**config.mk**
```make
export PLATFORM = asap7
export DESIGN_NAME = mac5_dot
export DESIGN_NICKNAME = d
export VERILOG_FILES = /design/src/rtl/mac_pkg.sv /design/src/rtl/mac_sat_stage.sv /design/src/rtl/mac5_dot.sv
export SDC_FILE = /design/constraint.sdc
export NUM_CORES = 1
export LEC_CHECK = 0
export ABC_AREA = 1
export BUFFER_PORTS_ARGS = -buffer_cell BUFx2_ASAP7_75t_R
export CAP_MARGIN = 20
export CELL_PAD_IN_SITES_DETAIL_PLACEMENT = 1
export CELL_PAD_IN_SITES_GLOBAL_PLACEMENT = 2
export CORE_ASPECT_RATIO = 2
export CORE_MARGIN = 0.75
export CORE_UTILIZATION = 30
export CORNER = TC
export DETAILED_ROUTE_END_ITERATION = 10
export PLACE_DENSITY = 0.72
export SLEW_MARGIN = 10
export SYNTH_ARGS = -nofsm -noshare
export SYNTH_HDL_FRONTEND = slang
export SYNTH_SLANG_ARGS = --single-unit
```
**constraint.sdc**
```tcl
# times in ps, capacitances in fF
create_clock -name clk -period 785 [get_ports clk]
set_clock_uncertainty 5 [all_clocks]
set_input_delay 78.5 -clock clk [delete_from_list [all_inputs] [get_ports clk]]
set_output_delay 78.5 -clock clk [all_outputs]
set_load 2 [all_outputs]
```
**src/rtl/mac_pkg.sv**
```systemverilog
// Shared widths, types and the saturation helper for the 5-tap dot-product unit.
package mac_pkg;

    localparam int DATA_W = 8;
    localparam int OUT_W  = 16;
    localparam int TAPS   = 5;
    localparam int PROD_W = 2 * DATA_W;
    localparam int SUM_W  = PROD_W + 3;

    typedef logic [DATA_W-1:0] data_t;
    typedef logic [PROD_W-1:0] prod_t;
    typedef logic [SUM_W-1:0]  sum_t;
    typedef logic [OUT_W-1:0]  out_t;

    localparam sum_t SAT_MAX = sum_t'((1 << OUT_W) - 1);

    // Returns {overflow, clamped result}.
    function automatic logic [OUT_W:0] sat_out(input sum_t sum);
        logic [OUT_W:0] res;
        if (sum > SAT_MAX) begin
            res = {1'b1, {OUT_W{1'b1}}};
        end else begin
            res = {1'b0, sum[OUT_W-1:0]};
        end
        return res;
    endfunction

endpackage

```
**src/rtl/mac_sat_stage.sv**
```systemverilog
// Final pipeline stage: three-way add, saturate, and hold the result until the next valid set.
module mac_sat_stage
    import mac_pkg::*;
(
    input  logic  clk,
    input  logic  rst_n,
    input  logic  i_valid,
    input  sum_t  i_sa,
    input  sum_t  i_sb,
    input  prod_t i_p5,
    output out_t  o_out,
    output logic  o_valid,
    output logic  o_ovf
);

    sum_t           w_total;
    logic [OUT_W:0] w_sat;
    out_t           r_out;
    logic           r_valid;
    logic           r_ovf;

    assign w_total = i_sa + i_sb + sum_t'(i_p5);
    assign w_sat   = sat_out(w_total);

    // Result registers only move on valid stages so idle cycles leave the last answer visible.
    always_ff @(posedge clk) begin
        if (!rst_n) begin
            r_out   <= '0;
            r_valid <= 1'b0;
            r_ovf   <= 1'b0;
        end else begin
            r_valid <= i_valid;
            if (i_valid) begin
                r_out <= w_sat[OUT_W-1:0];
                r_ovf <= w_sat[OUT_W];
            end
        end
    end

    assign o_out   = r_out;
    assign o_valid = r_valid;
    assign o_ovf   = r_ovf;

endmodule

```
**src/rtl/mac5_dot.sv**
```systemverilog
// Three-stage pipelined unsigned 5-tap dot product with a saturated 16-bit result.
module mac5_dot
    import mac_pkg::*;
(
    input  logic              clk,
    input  logic              rst_n,
    input  logic [DATA_W-1:0] A1,
    input  logic [DATA_W-1:0] A2,
    input  logic [DATA_W-1:0] A3,
    input  logic [DATA_W-1:0] A4,
    input  logic [DATA_W-1:0] A5,
    input  logic [DATA_W-1:0] c1,
    input  logic [DATA_W-1:0] c2,
    input  logic [DATA_W-1:0] c3,
    input  logic [DATA_W-1:0] c4,
    input  logic [DATA_W-1:0] c5,
    input  logic              in_valid,
    output logic [OUT_W-1:0]  Output,
    output logic              out_valid,
    output logic              overflow
);

    data_t w_a [TAPS];
    data_t w_c [TAPS];
    prod_t r_p [TAPS];
    logic  r_v1;
    sum_t  r_sa;
    sum_t  r_sb;
    prod_t r_p5;
    logic  r_v2;

    assign w_a[0] = A1;
    assign w_a[1] = A2;
    assign w_a[2] = A3;
    assign w_a[3] = A4;
    assign w_a[4] = A5;
    assign w_c[0] = c1;
    assign w_c[1] = c2;
    assign w_c[2] = c3;
    assign w_c[3] = c4;
    assign w_c[4] = c5;

    // Datapath registers load every cycle; only the valid bits decide what reaches the output.
    always_ff @(posedge clk) begin
        if (!rst_n) begin
            for (int i = 0; i < TAPS; i++) begin
                r_p[i] <= '0;
            end
            r_v1 <= 1'b0;
            r_sa <= '0;
            r_sb <= '0;
            r_p5 <= '0;
            r_v2 <= 1'b0;
        end else begin
            for (int i = 0; i < TAPS; i++) begin
                r_p[i] <= prod_t'(w_a[i]) * prod_t'(w_c[i]);
            end
            r_v1 <= in_valid;
            r_sa <= sum_t'(r_p[0]) + sum_t'(r_p[1]);
            r_sb <= sum_t'(r_p[2]) + sum_t'(r_p[3]);
            r_p5 <= r_p[4];
            r_v2 <= r_v1;
        end
    end

    mac_sat_stage u_sat (
        .clk     (clk),
        .rst_n   (rst_n),
        .i_valid (r_v2),
        .i_sa    (r_sa),
        .i_sb    (r_sb),
        .i_p5    (r_p5),
        .o_out   (Output),
        .o_valid (out_valid),
        .o_ovf   (overflow)
    );

endmodule

```
==> run_summary.xml <==
<?xml version="1.0" encoding="UTF-8"?>
<metrics>
  <group name="power_and_ir_drop">
    <metric name="power.static_leakage" unit="uW">0.208</metric>
    <metric name="vdd_ir_drop_max" unit="mV">2.51</metric>
    <metric name="design_power_total" unit="uW">1790</metric>
    <metric name="power-per-cell-area" unit="nW/um^2">6530</metric>
  </group>
  <group name="clocking">
    <metric name="cts.sinks" unit="">150</metric>
    <metric name="cts_max_path_buffers" unit="">2</metric>
    <metric name="htree_levels" unit="">4</metric>
    <metric name="insertion_delay_of_the_later_clocked_pin_in_the_worst_skew_pair" unit="ps">80</metric>
    <metric name="ctsHoldBuffers" unit="">0</metric>
    <metric name="cts.root.buffer_cell" unit="">BUFx8_ASAP7_75t_R</metric>
    <metric name="worst_setup_hold_path_clk_slew" unit="ps">13</metric>
    <metric name="cts_setup_buffers" unit="">0</metric>
    <metric name="numCtsBuffers" unit="">17</metric>
    <metric name="cts_repair_resize_count" unit="">0</metric>
    <metric name="tritoncts" unit="">built</metric>
  </group>
  <group name="worst_setup_path">
    <metric name="timing.critical_path.from" unit="">A2[1]</metric>
    <metric name="timing_worst_setup_path_type" unit="">in -&gt; reg</metric>
    <metric name="rr_worst_depth" unit="">16</metric>
    <metric name="critPathLaunchType" unit="">primary input</metric>
    <metric name="timing.critical_path.arrival" unit="ps">648</metric>
    <metric name="nature_of_the_critical_path_endpoint" unit="">flop</metric>
    <metric name="timing.critical_path.fanout_max" unit="">8</metric>
    <metric name="critical_path.reg2reg.startpoint" unit="">r_sb[1]</metric>
    <metric name="worst-endpoint-required" unit="ps">833</metric>
  </group>
  <group name="detailed_routing">
    <metric name="detailroute.via_count" unit="">15709</metric>
    <metric name="drt.antenna.violating_nets" unit="">0</metric>
    <metric name="route.final.wire_length" unit="um">4820</metric>
    <metric name="wl_per_cell" unit="um">1.84</metric>
    <metric name="drc" unit="">0</metric>
    <metric name="first_pass_iters" unit="">3</metric>
    <metric name="drt_iter0_markers" unit="">265</metric>
    <metric name="route.detailed.vias_per_inst" unit="">6.00</metric>
  </group>
  <group name="floorplan">
    <metric name="floorplan.die.width" unit="um">22.2</metric>
    <metric name="floorplan.io_pins" unit="">101</metric>
    <metric name="floorplan.core_area" unit="um^2">854</metric>
    <metric name="floorplan.rows" unit="">153</metric>
    <metric name="initial_utilization" unit="%">30.1</metric>
    <metric name="fp.dieArea" unit="um^2">951</metric>
    <metric name="chipHeight" unit="um">42.9</metric>
  </group>
  <group name="yosys">
    <metric name="synthDistinctLibCells" unit="">33</metric>
    <metric name="ys_warn_count" unit="">1</metric>
    <metric name="syn_avg_cell_area" unit="um^2">0.114</metric>
    <metric name="synth_cells" unit="">2260</metric>
    <metric name="postSynth.asyncResetShare" unit="%">0</metric>
    <metric name="synth_flop_cell" unit="">DFFHQNx1_ASAP7_75t_R</metric>
    <metric name="synth_seq_cells" unit="">150</metric>
    <metric name="synth_seq_area_share" unit="%">17.0</metric>
    <metric name="mappedNetlistArea" unit="um^2">257</metric>
    <metric name="synth_fp_nets" unit="">2546</metric>
  </group>
  <group name="global_route">
    <metric name="gr-total-overflow" unit="">0</metric>
    <metric name="maximum_number_of_pins_on_one_net_before_global_route_repair" unit="">81</metric>
    <metric name="global_route.usage.total" unit="%">6.45</metric>
    <metric name="grt_first_pass_wirelength" unit="um">8100</metric>
    <metric name="grt_pass1_vias" unit="">17166</metric>
  </group>
  <group name="timing">
    <metric name="slew_violations" unit="">0</metric>
    <metric name="report.final.setup_viol" unit="">0</metric>
    <metric name="finalCritPeriodShare" unit="%">76.5</metric>
    <metric name="worst_slew_margin_rel" unit="%">20.2</metric>
    <metric name="grt_setup_unrepaired" unit="">false</metric>
    <metric name="finalCriticalPeriod" unit="ps">601</metric>
    <metric name="hold_violations" unit="">0</metric>
    <metric name="tightestPinTransition" unit="ps">255</metric>
    <metric name="tns" unit="ps">0</metric>
    <metric name="max_clock_freq" unit="GHz">1.66</metric>
  </group>
  <group name="job">
    <metric name="drv.max_cap_violation_count" unit="">0</metric>
  </group>
  <group name="layout">
    <metric name="final_nets" unit="">2585</metric>
    <metric name="antenna_cells_inserted" unit="">0</metric>
    <metric name="final_layout_size_suffix_gt1_share" unit="%">32.0</metric>
    <metric name="syn_to_final_growth" unit="%">6.77</metric>
  </group>
  <group name="hold_path">
    <metric name="min_from" unit="">in_valid</metric>
    <metric name="min_path_cells" unit="">2</metric>
    <metric name="hp-class" unit="">in -&gt; reg</metric>
  </group>
  <group name="placed_design">
    <metric name="dp.final_hpwl" unit="um">4380</metric>
    <metric name="globalplace.congestion" unit="">0.548</metric>
    <metric name="port_buffers" unit="">100</metric>
  </group>
  <group name="status">
    <metric name="outcome" unit="">finished, final reports clean</metric>
  </group>
</metrics>
## routing by layer
metal	track usage (%)	wire, um	up-vias
M1	-	-	6433
M2	12.1	1620	8962
M3	16.6	3000	251
M4	0.979	139	63
M5	0.812	63	0
M6	0	0	0
M7	0	0	-
## power breakdown
group	switching (uW)	internal, uW	leakage (uW)
Clock	106	180	0.0113
Combinational	634	498	0.163
Sequential	37.7	335	0.0339
Total	778	1010	0.208
## critical path, cell delays in order
cell	delay, ps
BUFx2_ASAP7_75t_R	25
AND2x2_ASAP7_75t_R	29
XOR2x2_ASAP7_75t_R	36
AO32x1_ASAP7_75t_R	33
FAx1_ASAP7_75t_R	44
INVx1_ASAP7_75t_R	20
FAx1_ASAP7_75t_R	42
INVx1_ASAP7_75t_R	19
FAx1_ASAP7_75t_R	60
INVx1_ASAP7_75t_R	31
FAx1_ASAP7_75t_R	52
MAJx2_ASAP7_75t_R	42
OAI21x1_ASAP7_75t_R	13
NAND2x1_ASAP7_75t_R	20
AOI211x1_ASAP7_75t_R	28
AOI21x1_ASAP7_75t_R	24
XNOR2x2_ASAP7_75t_R	40
NOR2x1_ASAP7_75t_R	9
## flip-flops by register name, summed over array words and instances (netlist names)
signal,count
r_p,80
u_sat.o_ovf,1
r_sb,17
r_p5,16
u_sat.o_valid,1
r_sa,17
r_v2,1
r_v1,1
u_sat.o_out,16
## path summary, 6_finish.rpt
kind | slack, ps | endpoint
hold reg to reg | 38 | r_p5[4]
setup / recovery | 184 | r_p[1][13]
setup reg to reg | 251 | u_sat.o_out[1]
hold / removal | 15 | r_v1
## area by class of cell
class,instances,area (um^2)
clock buffers,23,6.44
clock inverters,9,0.948
fillers,4955,580
inverters,451,19.8
multi-input cells,1576,187
flip-flops and latches,150,43.7
well taps,306,8.92
repair buffers,103,7.61
## synthesized netlist by cell type, types with 4 or more instances
| cell type | count | area [um^2] |
|---|---|---|
| AND2x2_ASAP7_75t_R | 326 | 28.5 |
| AND3x1_ASAP7_75t_R | 51 | 4.46 |
| AO21x1_ASAP7_75t_R | 68 | 5.95 |
| AO32x1_ASAP7_75t_R | 15 | 1.75 |
| AOI211x1_ASAP7_75t_R | 4 | 0.700 |
| AOI21x1_ASAP7_75t_R | 124 | 14.5 |
| AOI22x1_ASAP7_75t_R | 8 | 1.17 |
| BUFx2_ASAP7_75t_R | 70 | 5.10 |
| BUFx4f_ASAP7_75t_R | 8 | 0.933 |
| DFFHQNx1_ASAP7_75t_R | 150 | 43.7 |
| FAx1_ASAP7_75t_R | 203 | 41.4 |
| INVx1_ASAP7_75t_R | 448 | 19.6 |
| MAJx2_ASAP7_75t_R | 4 | 0.525 |
| NAND2x1_ASAP7_75t_R | 158 | 13.8 |
| NAND2x2_ASAP7_75t_R | 7 | 1.02 |
| NAND3x1_ASAP7_75t_R | 13 | 2.08 |
| NOR2x1_ASAP7_75t_R | 220 | 19.2 |
| NOR3x1_ASAP7_75t_R | 5 | 0.802 |
| OA211x2_ASAP7_75t_R | 5 | 0.583 |
| OA21x2_ASAP7_75t_R | 51 | 5.21 |
| OAI21x1_ASAP7_75t_R | 88 | 10.3 |
| OR2x2_ASAP7_75t_R | 11 | 0.962 |
| OR3x1_ASAP7_75t_R | 8 | 0.700 |
| XNOR2x2_ASAP7_75t_R | 21 | 3.37 |
| XOR2x1_ASAP7_75t_R | 5 | 0.875 |
| XOR2x2_ASAP7_75t_R | 171 | 27.4 |
## layout by cell type (no fill, tap or decap), types with 2 or more instances in the layout
| master | n |
|---|---|
| AND2x2_ASAP7_75t_R | 326 |
| AND3x1_ASAP7_75t_R | 51 |
| AO21x1_ASAP7_75t_R | 68 |
| AO221x1_ASAP7_75t_R | 2 |
| AO22x1_ASAP7_75t_R | 3 |
| AO32x1_ASAP7_75t_R | 15 |
| AOI211x1_ASAP7_75t_R | 4 |
| AOI21x1_ASAP7_75t_R | 124 |
| AOI22x1_ASAP7_75t_R | 8 |
| BUFx10_ASAP7_75t_R | 5 |
| BUFx16f_ASAP7_75t_R | 16 |
| BUFx2_ASAP7_75t_R | 100 |
| BUFx3_ASAP7_75t_R | 2 |
| DFFHQNx1_ASAP7_75t_R | 150 |
| FAx1_ASAP7_75t_R | 203 |
| INVx1_ASAP7_75t_R | 447 |
| INVx2_ASAP7_75t_R | 3 |
| INVx3_ASAP7_75t_R | 2 |
| INVx5_ASAP7_75t_R | 3 |
| INVx6_ASAP7_75t_R | 3 |
| MAJx2_ASAP7_75t_R | 4 |
| NAND2x1_ASAP7_75t_R | 158 |
| NAND2x2_ASAP7_75t_R | 7 |
| NAND3x1_ASAP7_75t_R | 13 |
| NOR2x1_ASAP7_75t_R | 220 |
| NOR2x2_ASAP7_75t_R | 3 |
| NOR3x1_ASAP7_75t_R | 5 |
| OA211x2_ASAP7_75t_R | 5 |
| OA21x2_ASAP7_75t_R | 51 |
| OA22x2_ASAP7_75t_R | 2 |
| OAI21x1_ASAP7_75t_R | 88 |
| OR2x2_ASAP7_75t_R | 11 |
| OR3x1_ASAP7_75t_R | 8 |
| XNOR2x2_ASAP7_75t_R | 21 |
| XOR2x1_ASAP7_75t_R | 5 |
| XOR2x2_ASAP7_75t_R | 171 |
## per-stage QoR
step	cells	hold slack, ps	setup WS [ps]	utilization, %	instance area [um^2]
floorplan	2260	43.9	151	-	257
global placement	2586	44.3	112	31.2	267
detailed placement	2586	44.8	114	31.2	267
CTS	2618	14.0	183	32.1	274
global route	2618	13.4	158	32.1	274
finish	2618	15.5	184	32.1	274
## logic make-up (layout without fill, tap and decap cells)
group	Yosys count	after routing	share of synthesized area [%]
xor+xnor	197	197	12.3
fa+ha+maj	207	207	16.3
compound gates	370	370	16.0
flops	150	150	17.0
buf+inv	534	586	10.3
simple gates	802	802	28.1
Power figures use the tool's default switching activity.
